<file path="src/rtl/tri_vertex_sequencer.sv">
// tri_vertex_sequencer
// Feeds triangles from the per-character triangle BRAM into the perspective
// projection stage (scale_vec) and packs the returned screen coordinates into
// one 2D triangle for the rasterizer.
//
// Ports:
//   clk_in, rst_in         clock, synchronous active-low reset
//   start_in               one-cycle pulse starting a pass (ignored while busy)
//   bram_addr_out          triangle BRAM read address
//   bram_data_in           {ax,ay,az,bx,by,bz,cx,cy,cz}, 32-bit floats, ax at MSB
//   vec_x/y/z_out          vertex to scale_vec, zero when vec_valid_out=0
//   vec_valid_out          vertex valid to scale_vec (no backpressure)
//   screen_x/y_in          projected coordinates, returned in issue order
//   screen_valid_in        projected result valid
//   tri_out                {ax,ay,bx,by,cx,cy}, 10 bits each, ax at MSB
//   tri_valid_out          triangle valid; tri_ready_in is the downstream ready
//   busy_out, done_out     busy outside IDLE / one-cycle end-of-pass pulse
//   drop_count_out         triangles dropped by timeout this pass, saturating
//   state_out              current FSM state (debug)
//
// Handshake: a triangle transfers on a cycle where tri_valid_out and
// tri_ready_in are both 1; tri_out is held stable while tri_valid_out=1 and
// tri_ready_in=0, and tri_valid_out never drops before the transfer.
module tri_vertex_sequencer #(
   parameter int TRI_COUNT    = 64,
   parameter int ADDR_W       = 6,
   parameter int BRAM_LATENCY = 2,
   parameter int TIMEOUT      = 64
) (
   input  logic              clk_in,
   input  logic              rst_in,
   input  logic              start_in,
   output logic [ADDR_W-1:0] bram_addr_out,
   input  logic [287:0]      bram_data_in,
   output logic [31:0]       vec_x_out,
   output logic [31:0]       vec_y_out,
   output logic [31:0]       vec_z_out,
   output logic              vec_valid_out,
   input  logic [9:0]        screen_x_in,
   input  logic [9:0]        screen_y_in,
   input  logic              screen_valid_in,
   output logic [59:0]       tri_out,
   output logic              tri_valid_out,
   input  logic              tri_ready_in,
   output logic              busy_out,
   output logic              done_out,
   output logic [7:0]        drop_count_out,
   output logic [2:0]        state_out
);

   localparam logic [2:0] IDLE    = 3'd0;
   localparam logic [2:0] FETCH   = 3'd1;
   localparam logic [2:0] ISSUE   = 3'd2;
   localparam logic [2:0] COLLECT = 3'd3;
   localparam logic [2:0] DRAIN   = 3'd4;
   localparam logic [2:0] OUTPUT  = 3'd5;
   localparam logic [2:0] ADVANCE = 3'd6;

   // One counter serves the fetch wait, the issue-to-result timeout and the
   // drain window, so it is sized for the largest of them.
   localparam int CMAX = (TIMEOUT > BRAM_LATENCY) ? TIMEOUT : BRAM_LATENCY;
   localparam int CW   = $clog2(CMAX + 1);

   logic [2:0]    state;
   logic [CW-1:0] cnt;
   logic [1:0]    issue_idx;
   logic [1:0]    res_idx;
   logic [287:0]  vtx;
   logic [19:0]   slot_a, slot_b, slot_c;
   logic          accept;
   logic          third;
   logic          last_tri;

   // Results only count while a triangle is actually in flight.
   assign accept   = screen_valid_in && ((state == ISSUE) || (state == COLLECT));
   assign third    = accept && (res_idx == 2'd2);
   assign last_tri = (bram_addr_out == ADDR_W'(TRI_COUNT - 1));

   assign state_out     = state;
   assign busy_out      = (state != IDLE);
   assign done_out      = (state == ADVANCE) && last_tri;
   assign tri_valid_out = (state == OUTPUT);
   assign tri_out       = (state == OUTPUT) ? {slot_a, slot_b, slot_c} : 60'd0;
   assign vec_valid_out = (state == ISSUE);

   always_comb begin
      vec_x_out = 32'd0;
      vec_y_out = 32'd0;
      vec_z_out = 32'd0;
      if (state == ISSUE) begin
         case (issue_idx)
            2'd0:    {vec_x_out, vec_y_out, vec_z_out} = vtx[287:192];
            2'd1:    {vec_x_out, vec_y_out, vec_z_out} = vtx[191:96];
            default: {vec_x_out, vec_y_out, vec_z_out} = vtx[95:0];
         endcase
      end
   end

   always_ff @(posedge clk_in) begin
      if (!rst_in) begin
         state          <= IDLE;
         bram_addr_out  <= '0;
         drop_count_out <= 8'd0;
         cnt            <= '0;
         issue_idx      <= 2'd0;
         res_idx        <= 2'd0;
         vtx            <= 288'd0;
         slot_a         <= 20'd0;
         slot_b         <= 20'd0;
         slot_c         <= 20'd0;
      end else begin
         if (accept) begin
            case (res_idx)
               2'd0:    slot_a <= {screen_x_in, screen_y_in};
               2'd1:    slot_b <= {screen_x_in, screen_y_in};
               default: slot_c <= {screen_x_in, screen_y_in};
            endcase
            if (res_idx != 2'd2) res_idx <= res_idx + 2'd1;
         end

         case (state)
            IDLE: begin
               if (start_in) begin
                  bram_addr_out  <= '0;
                  drop_count_out <= 8'd0;
                  cnt            <= '0;
                  state          <= FETCH;
               end
            end
            FETCH: begin
               if (cnt == CW'(BRAM_LATENCY - 1)) begin
                  vtx       <= bram_data_in;
                  cnt       <= '0;     // first ISSUE cycle sees timeout count 0
                  issue_idx <= 2'd0;
                  res_idx   <= 2'd0;
                  state     <= ISSUE;
               end else begin
                  cnt <= cnt + 1'b1;
               end
            end
            ISSUE: begin
               cnt       <= cnt + 1'b1;
               issue_idx <= issue_idx + 2'd1;
               if (third)                   state <= OUTPUT;
               else if (issue_idx == 2'd2)  state <= COLLECT;
            end
            COLLECT: begin
               if (third) begin
                  state <= OUTPUT;
               end else if (cnt == CW'(TIMEOUT - 1)) begin
                  if (drop_count_out != 8'hFF) drop_count_out <= drop_count_out + 8'd1;
                  cnt   <= '0;
                  state <= DRAIN;
               end else begin
                  cnt <= cnt + 1'b1;
               end
            end
            DRAIN: begin
               // Late results from the dropped triangle must not reach the
               // next one, so wait out a full timeout window.
               if (cnt == CW'(TIMEOUT - 1)) state <= ADVANCE;
               else                         cnt   <= cnt + 1'b1;
            end
            OUTPUT: begin
               if (tri_ready_in) state <= ADVANCE;
            end
            ADVANCE: begin
               if (last_tri) begin
                  state <= IDLE;
               end else begin
                  bram_addr_out <= bram_addr_out + 1'b1;
                  cnt           <= '0;
                  state         <= FETCH;
               end
            end
            default: state <= IDLE;
         endcase
      end
   end

endmodule

</file>
<file path="config.mk">
export PLATFORM = ihp-sg13g2
export DESIGN_NAME = tri_vertex_sequencer
export DESIGN_NICKNAME = d
export VERILOG_FILES = /design/src/rtl/tri_vertex_sequencer.sv
export SDC_FILE = /design/constraint.sdc
export NUM_CORES = 1
export LEC_CHECK = 0
export BUFFER_PORTS_ARGS = -buffer_cell sg13g2_buf_2
export CAP_MARGIN = 25
export CELL_PAD_IN_SITES_DETAIL_PLACEMENT = 0
export CELL_PAD_IN_SITES_GLOBAL_PLACEMENT = 1
export CORE_ASPECT_RATIO = 1.75
export CORE_MARGIN = 35
export CORE_UTILIZATION = 48
export CTS_BUF_LIST = sg13g2_buf_8
export CTS_CLUSTER_SIZE = 7
export DETAILED_ROUTE_END_ITERATION = 8
export HOLD_SLACK_MARGIN = 0.08
export PLACE_DENSITY = 0.95
export SLEW_MARGIN = 40
export SYNTH_ARGS = -nofsm -noshare
export SYNTH_HDL_FRONTEND = slang
export SYNTH_SLANG_ARGS = --single-unit
</file>
<file path="constraint.sdc">
create_clock -name clk_in -period 3.7 [get_ports clk_in]
set_input_delay 0.37 -clock clk_in [delete_from_list [all_inputs] [get_ports clk_in]]
set_output_delay 0.37 -clock clk_in [all_outputs]
set_load 0.05 [all_outputs]
</file>
# [Word-level counts from Yosys, hierarchy flattened]
# Cells that the tools add are included.
[totals] latch_bits=0 rom_bits=0 mem_count=0 ram_bits=0 out_inout_bits=177 word_cells=102 ff_bits=376
[op_classes] multipliers=0 mux=38 n_eq_ne=26 shift=0 n_reduce_logical=22 add_sub_neg=5 magnitude_cmp=0 n_div=0 bitwise=1
[ops] op="32-bit one-hot mux with 2 select lines" count=3
[ops] op="32-bit 2-to-1 mux" count=3
[ops] op="60-bit 2-to-1 mux" count=1
[ops] op="7-bit 2-to-1 mux" count=6
[ops] op="7-bit one-hot mux with 6 select lines" count=1
[ops] op="8-bit 2-to-1 mux" count=4
[ops] op="3-bit 2-to-1 mux" count=8
[ops] op="3-bit one-hot mux with 7 select lines" count=1
[ops] op="8-bit one-hot mux with 2 select lines" count=1
[ops] op="2-bit inequality test (second input constant)" count=7
[ops] op="6-bit 2-to-1 mux" count=2
[ops] op="6-bit one-hot mux with 2 select lines" count=1
[ops] op="2-bit 2-to-1 mux" count=5
[ops] op="2-bit AND reduction" count=5
[ops] op="5-bit AND reduction" count=2
[ops] op="3-bit equality test (second input constant)" count=3
[ops] op="8-bit by 1-bit adder with 8-bit output (second input constant)" count=1
[ops] op="8-bit inequality test (second input constant)" count=1
[ops] op="7-bit by 1-bit adder with 7-bit output (second input constant)" count=1
[ops] op="7-bit by 1-bit equality test with 1-bit output (second input constant)" count=1
[ops] op="7-bit by 6-bit equality test with 1-bit output (second input constant)" count=1
[ops] op="6-bit by 1-bit adder with 6-bit output (second input constant)" count=1
[ops] op="3-bit by 2-bit equality test with 1-bit output (second input constant)" count=2
[ops] op="6-bit equality test (second input constant)" count=1
[ops] op="other kinds (20)" count=30

# [Longest topological paths before layout]
# Gate-level depths: netlist of run 1.
[logic_depth] ltp_word=6 mapped_depth=10 ltp_nobuf=6

# [Worst setup path before layout of run 1]
# OpenSTA, ideal clock, no wires.
[synth_path] kind="reg2out" startpoint="reg state[0] (netlist: state_out[0])" endpoint="out vec_x_out[10]" slack_ps=2035 path_stages_with_launch=8 arrival_time_ps=1295 cell_sequence="dfrbpq_1 buf_8 buf_2 nor2_1 nand2_2 buf_2 buf_2 nor2_1"
[synth_via] elab_chain_cells=2
[synth_lines] item="from (decl)" line="64" rtl="logic [2:0] state;"
[synth_lines] item="from (signal assigned)" line="101" rtl="state <= IDLE;"
[synth_lines] item="from (signal assigned)" line="127" rtl="state <= FETCH;"
[synth_lines] item="from (signal assigned)" line="136" rtl="state <= ISSUE;"
[synth_lines] item="3-bit by 2-bit equality test with 1-bit output" line="90" rtl="if (state == ISSUE) begin"
[synth_lines] item="32-bit 2-to-1 mux" line="90"
[synth_lines] item="to (decl)" line="35" rtl="output logic [31:0] vec_x_out,"
# Every way passes these cells.

# [Final worst setup path of run 1]
[layout_path] startpoint="reg state[2] (netlist: state_out[2])" endpoint="out tri_out[47]"
[layout_via] elab_chain_cells=2
[layout_lines] item="3-bit equality test" line="83" rtl="assign tri_out = (state == OUTPUT) ? {slot_a, slot_b, slot_c} : 60'd0;"
[layout_lines] item="60-bit 2-to-1 mux" line="83"
[layout_lines] item="to (decl)" line="42" rtl="output logic [59:0] tri_out,"
# Every way passes these cells.

==> flow_metrics.py, run 1 <==
metrics = {
    "sta": {
        "final.min_clock_period_ns": 2.360,
        "maxClockFrequency_mhz": 423.7,
        "worst-slew-pin-transition_ns": 0.7040,
        "holdWs_ns": 0.2467,
        "fanout_violations": 0,
        "setup_repair_after_global_routing_missed_its_margin": "false",
        "report.final.hold_viol_count": 0,
        "layout_worst_path_cycle_share": 0.6379,
        "totalNegativeSetupSlack_ns": 0,
        "setup_violations": 0,
        "maxSlewHeadroom": 0.7192,
        "report.final.slew_viol_count": 0,
        "setup_clock_skew_after_layout_ns": 0.01229,
    },
    "setup_path": {
        "worstSetupPathType": "reg2out",
        "critical_path.startpoint_type": "flop",
        "critPathRequiredTime_ns": 3.33,
        "cp_slowest_stage_delay_ns": 0.27,
        "worst_path_most_repeated_cell": "sg13g2_buf_1",
        "crit_path_max_fo": 8,
        "endpoint_kind": "output port",
        "crit_path_start": "state_out[2]$_SDFFE_PN0P_",
        "arrival_ns": 1.99,
        "timing.rr.start": "cnt[0]$_SDFFE_PN0P_",
        "critical_path.n_buffers_inverters": 5,
        "cp_cell_instances": "buf_1 > nand2b_1 > nor2_1 > buf_1 > buf_1 > buf_1 > and2_1 > buf_2",
        "worst_path_max_delay_cell": "sg13g2_nor2_1",
        "crit_family": "buffers and inverters",
    },
    "global_route": {
        "grt.busiest_layer": "Metal2",
        "grt.total_usage": 0.09652,
        "first_global_vias": 17230,
        "number_of_antenna_violations_at_the_first_check_in_global_routing": 0,
        "grt_max_degree": 9,
        "grt_use_metal2": 0.2270,
        "overflow": 0,
        "grt_pass1_wl_um": 132900,
        "grt.metal4_usage": 0.0003839,
        "globalRoutemetal3Util": 0.1640,
    },
    "floorplanning": {
        "start_util": 0.4891,
        "core_sq_mm": 0.07481,
        "floorplan.tapcells": 0,
        "std_cell_rows": 95,
        "die_w_um": 278.7,
        "dieHeight_um": 435.2,
        "ioPinCount": 490,
        "die-area_sq_mm": 0.1213,
    },
    "route": {
        "drc_errors": 0,
        "drtPass1Iterations": 5,
        "post_drt_via_cell_ratio": 5.429,
        "totalWireLength_um": 91680,
        "antenna_violating_nets_post_route": 0,
        "detail_route.iter0.violations": 723,
        "vias": 16480,
        "wl_per_cell_um": 30.21,
    },
    "cts": {
        "cts_buffer_depth": 3,
        "clock-root-buffer": "sg13g2_buf_8",
        "numCtsBuffers": 63,
        "clkLatencyLatePin_ns": 0.32,
        "cts.repair_timing.setup_buffer_count": 0,
        "clock_pin_slew_of_the_registers_on_the_worst_case_setup_and_hold_paths_ns": 0.03,
        "number_of_sinks_handled_by_clock_tree_synthesis": 376,
        "ctsHtreeMaxLevel": 3,
        "tritoncts": "done",
        "gates_resized_cts_repair": 0,
        "cts_hold_buffers": 0,
    },
    "final_layout": {
        "layout-area-overhead-vs-synth_pct": 21.73,
        "post-route-util": 0.5953,
        "fillers": 4004,
        "fin_cells": 3035,
        "multi_input_comb_area_sq_mm": 0.01568,
        "sequential_cell_area_sq_mm": 0.01842,
        "drive_above_1_share": 0.1868,
        "nNetsFinal": 3347,
        "mostFrequentLayoutCells": "sg13g2_buf_2 (491), sg13g2_dfrbpq_1 (376), sg13g2_tiehi (376), sg13g2_and2_1 (354), sg13g2_mux2_1 (288)",
        "diodes": 0,
        "most_common_cell_after_layout_fill_and_taps_aside": "sg13g2_buf_2",
    },
    "placed_design": {
        "io_buffer_count": 489,
        "place.gp.congestion": 0.6046,
        "numPlacedInstances": 2969,
        "dp_hpwl_um": 77350,
    },
    "logic_synthesis": {
        "syn-cell-area_sq_mm": 0.03659,
        "synth.ff_latch_count": 376,
        "synthDistinctLibCells": 32,
        "synth_cells": 2068,
        "synth_sequential_area_ratio": 0.5035,
        "syn_avg_cell_area_sq_um": 17.69,
        "yosysWarningCount": 1,
    },
    "pwr": {
        "total_power_mw": 9.541,
        "p_leak_nw": 2116,
        "vdd_ir_drop_max_uv": 3716,
        "power_density_mw_per_mm2": 214.2,
    },
    "hold_path": {
        "holdCritStartpoint": "screen_y_in[1]",
        "min_path_type": "in2reg",
    },
    "flow_run": {
        "timing.max_cap.violations": 0,
    },
    "outcome": {
        "outcome": "completed",
    },
}
## final cells by class
cell class | instances | share of cell area
sequential | 376 | 0.4136
multi-input combinational | 1485 | 0.3520
timing repair buffer | 713 | 0.1362
tie | 376 | 0.06128
clock buffer | 65 | 0.03443
inverter | 19 | 0.002322
clock inverter | 1 | 0.0001630
## worst paths after layout
| check | cells after the start | endpoint | slack, ns |
|---|---|---|---|
| setup / recovery | 8 | tri_out[47] | 1.34 |
| setup reg to reg | 9 | vtx[244]$_SDFFE_PN0P_ | 1.74 |
| hold reg to reg | 2 | cnt[6]$_SDFFE_PN0P_ | 0.31 |
| hold / removal | 3 | slot_b[1]$_SDFFE_PN0P_ | 0.25 |
## synthesized netlist by cell type
library cell	instances	area [sq um]
sg13g2_nand3b_1	6	76.20
sg13g2_or4_1	3	43.55
sg13g2_nand4_1	7	76.20
sg13g2_nand2_1	198	1437
sg13g2_nor2b_1	10	90.72
sg13g2_buf_1	91	660.4
sg13g2_a221oi_1	2	29.03
sg13g2_buf_4	29	420.9
sg13g2_buf_16	15	680.4
sg13g2_and3_2	1	12.70
sg13g2_dfrbpq_1	376	18420
sg13g2_and4_1	2	29.03
sg13g2_nand2_2	2	21.77
sg13g2_buf_8	10	235.9
sg13g2_a22oi_1	7	75.94
sg13g2_a21oi_1	282	2558
sg13g2_nor3_2	5	81.65
sg13g2_o21ai_1	39	353.8
sg13g2_tiehi	1	7.258
sg13g2_nor2b_2	2	25.40
sg13g2_and2_1	354	3211
sg13g2_nor3_1	10	90.72
sg13g2_xnor2_1	1	14.52
sg13g2_inv_1	19	103.4
sg13g2_a21o_1	3	38.10
sg13g2_or3_1	2	25.40
sg13g2_nand2b_1	124	1125
sg13g2_buf_2	42	381.0
sg13g2_nor2_1	119	863.7
sg13g2_nand3_1	14	127.0
sg13g2_nor4_1	4	43.55
sg13g2_mux2_1	288	5225
## worst min-delay path, delay by kind of cell
family / cells / cell delay [ns]
simple gates: 1 / 0.03
buf+inv: 1 / 0.07
compound gates: 1 / 0.05
## stage by stage
| stage | instance area, sq um | setup WS [ns] |
|---|---|---|
| finish | 44530 | 1.340 |
| global route | 44530 | 1.133 |
| CTS | 44530 | 1.301 |
| detailed placement | 42990 | 1.696 |
| global placement | 42990 | 1.763 |
| floorplan | 39310 | 2.035 |
## kinds of logic (layout without fill, tap and decap cells)
kind of cell	count (synthesis)	count (layout)	share of synthesized area
other	1	376	0.0001984
AOI/OAI and AO/OA	333	333	0.08351
buffers and inverters	206	798	0.06784
muxes	288	288	0.1428
and+or+nand+nor	863	863	0.2017
xor gates and xnor gates	1	1	0.0003967
DFF	376	376	0.5035
## sequential cells by signal (all words and copies together) (netlist names)
name and cells:
res_idx 2, issue_idx 2, slot_b 20, slot_a 20
state_out 3, drop_count_out 8, vtx 288, bram_addr_out 6
slot_c 20, cnt 7
## where the power goes
group / switching (mW) / internal [mW]
clock network: 1.05 / 1.29
registers: 0.0921 / 5.84
logic: 0.602 / 0.663
total: 1.75 / 7.79
## metal layers
| metal | vias to the layer above | routed length, um |
|---|---|---|
| Metal1 | 8712 | - |
| Metal2 | 7445 | 46300 |
| Metal3 | 321 | 43660 |
| Metal4 | 0 | 1729 |
| Metal5 | - | 0 |
Note: power is estimated with default switching activity, not from simulation.
==> run 2, diff against run 1 <==
--- a/config.mk
+++ b/config.mk
@@ -11,12 +11,12 @@
 export CELL_PAD_IN_SITES_GLOBAL_PLACEMENT = 1
 export CORE_ASPECT_RATIO = 1.75
 export CORE_MARGIN = 35
-export CORE_UTILIZATION = 48
+export CORE_UTILIZATION = 45
 export CTS_BUF_LIST = sg13g2_buf_8
 export CTS_CLUSTER_SIZE = 7
 export DETAILED_ROUTE_END_ITERATION = 8
 export HOLD_SLACK_MARGIN = 0.08
-export PLACE_DENSITY = 0.95
+export PLACE_DENSITY = 0.9
 export SLEW_MARGIN = 40
 export SYNTH_ARGS = -nofsm -noshare
 export SYNTH_HDL_FRONTEND = slang
==> constraint.sdc (replaced) <==
create_clock -name clk_in -period 2.25 [get_ports clk_in]
set_input_delay 0.225 -clock clk_in [delete_from_list [all_inputs] [get_ports clk_in]]
set_output_delay 0.225 -clock clk_in [all_outputs]
set_load 0.05 [all_outputs]
==> flow_metrics.py, run 2 (synthesis results as in run 1) <==
metrics = {
    "outcome": {
        "outcome": "completed",
    },
    "placed_design": {
        "place.gp.congestion": 0.6051,
        "dp_hpwl_um": 78090,
        "io_buffer_count": 489,
    },
    "cts": {
        "gates_resized_cts_repair": 0,
        "cts.repair_timing.setup_buffer_count": 0,
        "tritoncts": "done",
        "clock-root-buffer": "sg13g2_buf_8",
        "numCtsBuffers": 63,
        "clkLatencyLatePin_ns": 0.32,
        "ctsHtreeMaxLevel": 3,
        "number_of_sinks_handled_by_clock_tree_synthesis": 376,
        "clock_pin_slew_of_the_registers_on_the_worst_case_setup_and_hold_paths_ns": 0.03,
        "cts_buffer_depth": 3,
    },
    "route": {
        "vias": 16710,
        "drc_errors": 0,
        "detail_route.iter0.violations": 755,
        "antenna_violating_nets_post_route": 0,
        "metal4_layer_wire_length_in_the_routed_design_um": 1816,
        "metal2Wirelength_um": 47480,
        "metal3_length_um": 43790,
        "wl_per_cell_um": 30.24,
        "drtPass1Iterations": 5,
        "post_drt_via_cell_ratio": 5.430,
        "totalWireLength_um": 93080,
    },
    "pwr": {
        "share_clk_of_total_power": 0.245,
        "switching_power_share_of_the_total": 0.1833,
        "power.internal_mw": 12.86,
        "switching_power_mw": 2.887,
        "power_density_mw_per_mm2": 348.9,
        "vdd_ir_drop_max_uv": 9654,
        "gate_power_share": 0.135,
        "p_leak_nw": 2432,
        "pwr-share-seq": 0.619,
        "total_power_mw": 15.75,
    },
    "setup_path": {
        "critPathRequiredTime_ns": 2.03,
        "crit_path_max_fo": 8,
        "endpoint_kind": "output port",
        "worstSetupPathType": "reg2out",
        "cp_cell_instances": "buf_1 > nand2b_1 > nor2_1 > buf_1 > buf_1 > and2_1 > buf_2",
        "critical_path.startpoint_type": "flop",
        "arrival_ns": 1.72,
        "cp_slowest_stage_delay_ns": 0.26,
        "timing.rr.start": "state_out[1]$_SDFFE_PN0P_",
        "worst_path_most_repeated_cell": "sg13g2_buf_1",
        "crit_path_start": "state_out[2]$_SDFFE_PN0P_",
        "worst_path_max_delay_cell": "sg13g2_nor2_1",
    },
    "final_layout": {
        "mostFrequentLayoutCells": "sg13g2_buf_2 (507), sg13g2_dfrbpq_1 (376), sg13g2_tiehi (376), sg13g2_and2_1 (354), sg13g2_mux2_1 (288)",
        "nNetsFinal": 3390,
        "diodes": 0,
        "largest_register_ffs": 288,
        "largest_reg_by_ff_count": "vtx",
        "drive_above_1_share": 0.1910,
        "most_common_cell_after_layout_fill_and_taps_aside": "sg13g2_buf_2",
        "post-route-util": 0.5609,
        "layout-area-overhead-vs-synth_pct": 23.38,
    },
    "sta": {
        "maxClockFrequency_mhz": 513.7,
        "maxSlewHeadroom": 0.8668,
        "setup_clock_skew_after_layout_ns": 0.007100,
        "setup_violations": 0,
        "totalNegativeSetupSlack_ns": 0,
        "worst-slew-pin-transition_ns": 0.3341,
        "setup_repair_after_global_routing_missed_its_margin": "false",
        "final.min_clock_period_ns": 1.947,
        "report.final.slew_viol_count": 0,
        "layout_worst_path_cycle_share": 0.8653,
        "fanout_violations": 0,
        "report.final.hold_viol_count": 0,
    },
    "hold_path": {
        "holdCritStartpoint": "bram_data_in[87]",
        "min_path_type": "in2reg",
    },
    "global_route": {
        "grt.total_usage": 0.09261,
        "number_of_antenna_violations_at_the_first_check_in_global_routing": 0,
        "grt_max_degree": 9,
        "first_global_vias": 17530,
        "overflow": 0,
        "grt_pass1_wl_um": 134300,
    },
    "floorplanning": {
        "start_util": 0.4546,
        "ioPinCount": 490,
        "core_sq_mm": 0.08047,
        "floorplan.tapcells": 0,
        "die-area_sq_mm": 0.1277,
        "std_cell_rows": 99,
        "dieHeight_um": 447.2,
        "die_w_um": 285.5,
    },
    "flow_run": {
        "timing.max_cap.violations": 0,
    },
}
-- run 2: cell count changes in the layout (fill, tap and decap cells not counted), sizes merged --
cell         before  now
buf             778  801
dlygate4sd3       0   20
-- run 2: layout make-up --
type                    count  area [sq um]
fillers                  4464         35330
inverters                  19         103.4
multi-input cells        1485         15680
clock buffers              65          1533
repair buffers            756          6670
clock inverters             1         7.258
flip-flops and latches    376         18420
tie cells                 376          2729
-- run 2: worst paths after layout --
check | endpoint | slack (ns) | depth (start not counted)
max | tri_out[33] | 0.30 | 7
min | vtx[87]$_SDFFE_PN0P_ | 0.16 | 3
min reg2reg | slot_b[1]$_SDFFE_PN0P_ | 0.30 | 2
max reg2reg | slot_a[8]$_SDFFE_PN0P_ | 0.48 | 9
-- run 2: critical path: cells and delay by family (launching register included) --
family | cells | cell delay (ns)
buf+inv | 4 | 0.65
flops | 1 | 0.22
simple gates | 3 | 0.54
-- run 2: power by group through the flow --
stage               registers [mW]  clock network [mW]  logic (mW)
global route                  9.77                4.17        2.33
finish                        9.75                3.87        2.13
global placement              9.83                   0        2.05
detailed placement            9.85                   0        2.09
CTS                           9.75                3.92        2.13
floorplan                     9.81                   0        1.76
-- run 2: through the flow --
| step | setup WS [ns] | cells | instance area, sq um | hold slack [ns] |
|---|---|---|---|---|
| 2_1_floorplan | 0.6635 | 2443 | 39310 | 0.2766 |
| 4_1_cts | 0.2456 | 3078 | 45140 | 0.1143 |
| 5_1_grt | 0.07405 | 3078 | 45140 | 0.09200 |
| 6_report | 0.3031 | 3078 | 45140 | 0.1647 |
| 3_3_place_gp | 0.6148 | 2992 | 43270 | 0.2852 |
| 3_5_place_dp | 0.5453 | 2992 | 43270 | 0.2920 |
-- run 2: repair_timing --
item,CTS,global route
hold buffers,20,0
endpoints found under the hold margin,59,0
endpoints found under the setup margin,0,0
-- run 2: per-layer routing --
metal | track usage | share of wire
Metal2 | 0.2211 | 0.51
Metal3 | 0.1550 | 0.47
Metal4 | 0 | 0.020
Metal5 | 0 | 0
==> run 3, diff against run 2 <==
--- a/config.mk
+++ b/config.mk
@@ -12,11 +12,11 @@
 export CORE_ASPECT_RATIO = 1.75
 export CORE_MARGIN = 35
 export CORE_UTILIZATION = 45
-export CTS_BUF_LIST = sg13g2_buf_8
+export CTS_BUF_LIST = sg13g2_buf_4
 export CTS_CLUSTER_SIZE = 7
 export DETAILED_ROUTE_END_ITERATION = 8
 export HOLD_SLACK_MARGIN = 0.08
-export PLACE_DENSITY = 0.9
+export PLACE_DENSITY = 0.84
 export SLEW_MARGIN = 40
 export SYNTH_ARGS = -nofsm -noshare
 export SYNTH_HDL_FRONTEND = slang
==> flow_metrics.py, run 3 (synthesis results as in run 1) <==
metrics = {
    "final_layout": {
        "largest_register_ffs": 288,
        "layout-area-overhead-vs-synth_pct": 36.25,
        "diodes": 0,
        "nNetsFinal": 3708,
        "drive_above_1_share": 0.1821,
        "largest_reg_by_ff_count": "vtx",
        "mostFrequentLayoutCells": "sg13g2_buf_2 (508), sg13g2_tiehi (376), sg13g2_dfrbpq_1 (374), sg13g2_and2_1 (354), sg13g2_dlygate4sd3_1 (311)",
        "most_common_cell_after_layout_fill_and_taps_aside": "sg13g2_buf_2",
        "fillers": 4040,
        "fin_cells": 3422,
        "post-route-util": 0.6195,
    },
    "cts": {
        "numCtsBuffers": 80,
        "clkLatencyLatePin_ns": 0.46,
        "tritoncts": "done",
        "number_of_sinks_handled_by_clock_tree_synthesis": 376,
        "cts_buffer_depth": 3,
        "clock-root-buffer": "sg13g2_buf_4",
        "clock_pin_slew_of_the_registers_on_the_worst_case_setup_and_hold_paths_ns": 0.05,
        "ctsHtreeMaxLevel": 4,
    },
    "outcome": {
        "outcome": "finished, violations left",
        "failing_checks": "max-fanout violations",
    },
    "route": {
        "post_drt_via_cell_ratio": 5.302,
        "vias": 18140,
        "metal2Wirelength_um": 51650,
        "antenna_violating_nets_post_route": 0,
        "drc_errors": 0,
        "drtPass1Iterations": 4,
        "metal3_length_um": 45610,
        "detail_route.iter0.violations": 867,
        "metal4_layer_wire_length_in_the_routed_design_um": 2237,
        "totalWireLength_um": 99490,
        "wl_per_cell_um": 29.07,
    },
    "floorplanning": {
        "std_cell_rows": 99,
        "die-area_sq_mm": 0.1277,
        "dieHeight_um": 447.2,
        "ioPinCount": 490,
        "start_util": 0.4546,
        "core_sq_mm": 0.08047,
        "floorplan.tapcells": 0,
        "die_w_um": 285.5,
    },
    "global_route": {
        "grt.total_usage": 0.09932,
        "overflow": 0,
        "grt_pass1_wl_um": 145700,
        "number_of_antenna_violations_at_the_first_check_in_global_routing": 1,
        "grt_max_degree": 17,
        "first_global_vias": 19210,
    },
    "setup_path": {
        "cp_slowest_stage_delay_ns": 0.26,
        "crit_path_max_fo": 8,
        "critical_path.n_buffers_inverters": 5,
        "critPathRequiredTime_ns": 2.03,
        "worst_path_max_delay_cell": "sg13g2_dfrbpq_2",
        "crit_family": "buffers and inverters",
        "worstSetupPathType": "reg2out",
        "arrival_ns": 1.76,
        "endpoint_kind": "output port",
        "critical_path.startpoint_type": "flop",
        "cp_cell_instances": "buf_8 > buf_2 > buf_1 > buf_2 > nand2b_1 > a21oi_1 > a21oi_1 > nor2_1 > buf_4",
    },
    "pwr": {
        "switching_power_mw": 2.945,
        "power.internal_mw": 12.35,
        "pwr-share-seq": 0.635,
        "power_density_mw_per_mm2": 306.9,
        "share_clk_of_total_power": 0.201,
        "vdd_ir_drop_max_uv": 10680,
        "p_leak_nw": 2253,
        "switching_power_share_of_the_total": 0.1925,
        "gate_power_share": 0.164,
    },
    "flow_run": {
        "timing.max_cap.violations": 0,
    },
    "placed_design": {
        "dp_hpwl_um": 78550,
        "io_buffer_count": 489,
        "place.gp.congestion": 0.6029,
        "numPlacedInstances": 2997,
    },
    "sta": {
        "maxSlewHeadroom": 0.8705,
        "maxClockFrequency_mhz": 504.8,
        "report.final.hold_viol_count": 0,
        "final.min_clock_period_ns": 1.981,
        "fanout_violations": 1,
        "totalNegativeSetupSlack_ns": 0,
        "worst-slew-pin-transition_ns": 0.3246,
        "report.final.slew_viol_count": 0,
        "setup_violations": 0,
        "layout_worst_path_cycle_share": 0.8805,
        "setup_repair_after_global_routing_missed_its_margin": "false",
        "setup_clock_skew_after_layout_ns": 0.01801,
    },
    "hold_path": {
        "min_path_type": "in2reg",
    },
}
-- run 3: changes by cell type in the layout (fill, tap and decap cells not counted), moves of 2 or more --
cell,delta
sg13g2_inv_2,+7
sg13g2_dfrbpq_1,-2
sg13g2_dlygate4sd3_1,+291
sg13g2_buf_4,+86
sg13g2_buf_1,+2
sg13g2_buf_8,-63
sg13g2_inv_1,+19
sg13g2_dfrbpq_2,+2
-- run 3: layout make-up --
cell class / instances / area (sq um) / share of cell area
Sequential cell: 376 / 18420 / 0.3696
Multi-Input combinational cell: 1485 / 15680 / 0.3146
Timing Repair Buffer: 1057 / 11570 / 0.2320
Tie cell: 376 / 2729 / 0.05474
Clock buffer: 81 / 1176 / 0.02359
Clock inverter: 28 / 172.4 / 0.003458
Inverter: 19 / 103.4 / 0.002075
-- run 3: final timing paths --
| path | from | to | slack [ns] | cells past startpoint |
|---|---|---|---|---|
| worst max-delay path | issue_idx[0]$_SDFFE_PN0P_ | vec_z_out[5] | 0.27 | 9 |
| worst min-delay path | screen_valid_in | res_idx[1]$_SDFF_PN0_ | 0.17 | 4 |
| worst max register to register | state_out[1]$_SDFFE_PN0P_ | slot_a[6]$_SDFFE_PN0P_ | 0.61 | 8 |
| worst min register to register | slot_b[17]$_SDFFE_PN0P_ | slot_b[17]$_SDFFE_PN0P_ | 0.31 | 2 |
-- run 3: repair_timing --
item | CTS | global route
hold endpoints to repair | 354 | 1
pin swaps | 1 | 1
resized for setup | 1 | 5
setup buffers | 3 | 2
endpoints found under the setup margin | 32 | 36
hold buffers | 310 | 1
-- run 3: through the flow --
| step | instance area (sq um) | power [mW] | setup slack (ns) | hold slack [ns] |
|---|---|---|---|---|
| 6_report | 49850 | 15.30 | 0.2689 | 0.1748 |
| 5_1_grt | 49850 | 15.83 | 0.05661 | 0.1156 |
| 4_1_cts | 49790 | 15.31 | 0.04917 | 0.08496 |
| 3_5_place_dp | 43330 | 11.96 | 0.4810 | 0.2920 |
| 3_3_place_gp | 43320 | 11.91 | 0.5882 | 0.2880 |
| 2_1_floorplan | 39310 | 11.57 | 0.6635 | 0.2766 |
-- run 3: metal layers --
metal | vias up | share of wire | GRT usage
Metal4 | 0 | 0.022 | 0.0009541
Metal1 | 9443 | - | -
Metal3 | 389 | 0.46 | 0.1622
Metal2 | 8310 | 0.52 | 0.2411
Metal5 | - | 0 | 0
-- run 3: power groups by stage --
stage | Combinational (mW) | Sequential, mW | Clock (mW)
after floorplan | 1.76 | 9.81 | 0
after global placement | 2.07 | 9.83 | 0
after detailed placement | 2.11 | 9.85 | 0
after CTS | 2.49 | 9.71 | 3.10
after global routing | 2.72 | 9.73 | 3.37
final | 2.52 | 9.71 | 3.07
-- run 3: worst register-to-register path, stage delays in order, from the launching register on --
cell             delay (ns)
sg13g2_dfrbpq_1        0.20
sg13g2_buf_1           0.17
sg13g2_nand3b_1        0.27
sg13g2_nor3_1          0.16
sg13g2_buf_1           0.17
sg13g2_buf_1           0.16
sg13g2_buf_1           0.18
sg13g2_nand2b_1        0.11
sg13g2_a21oi_1         0.08
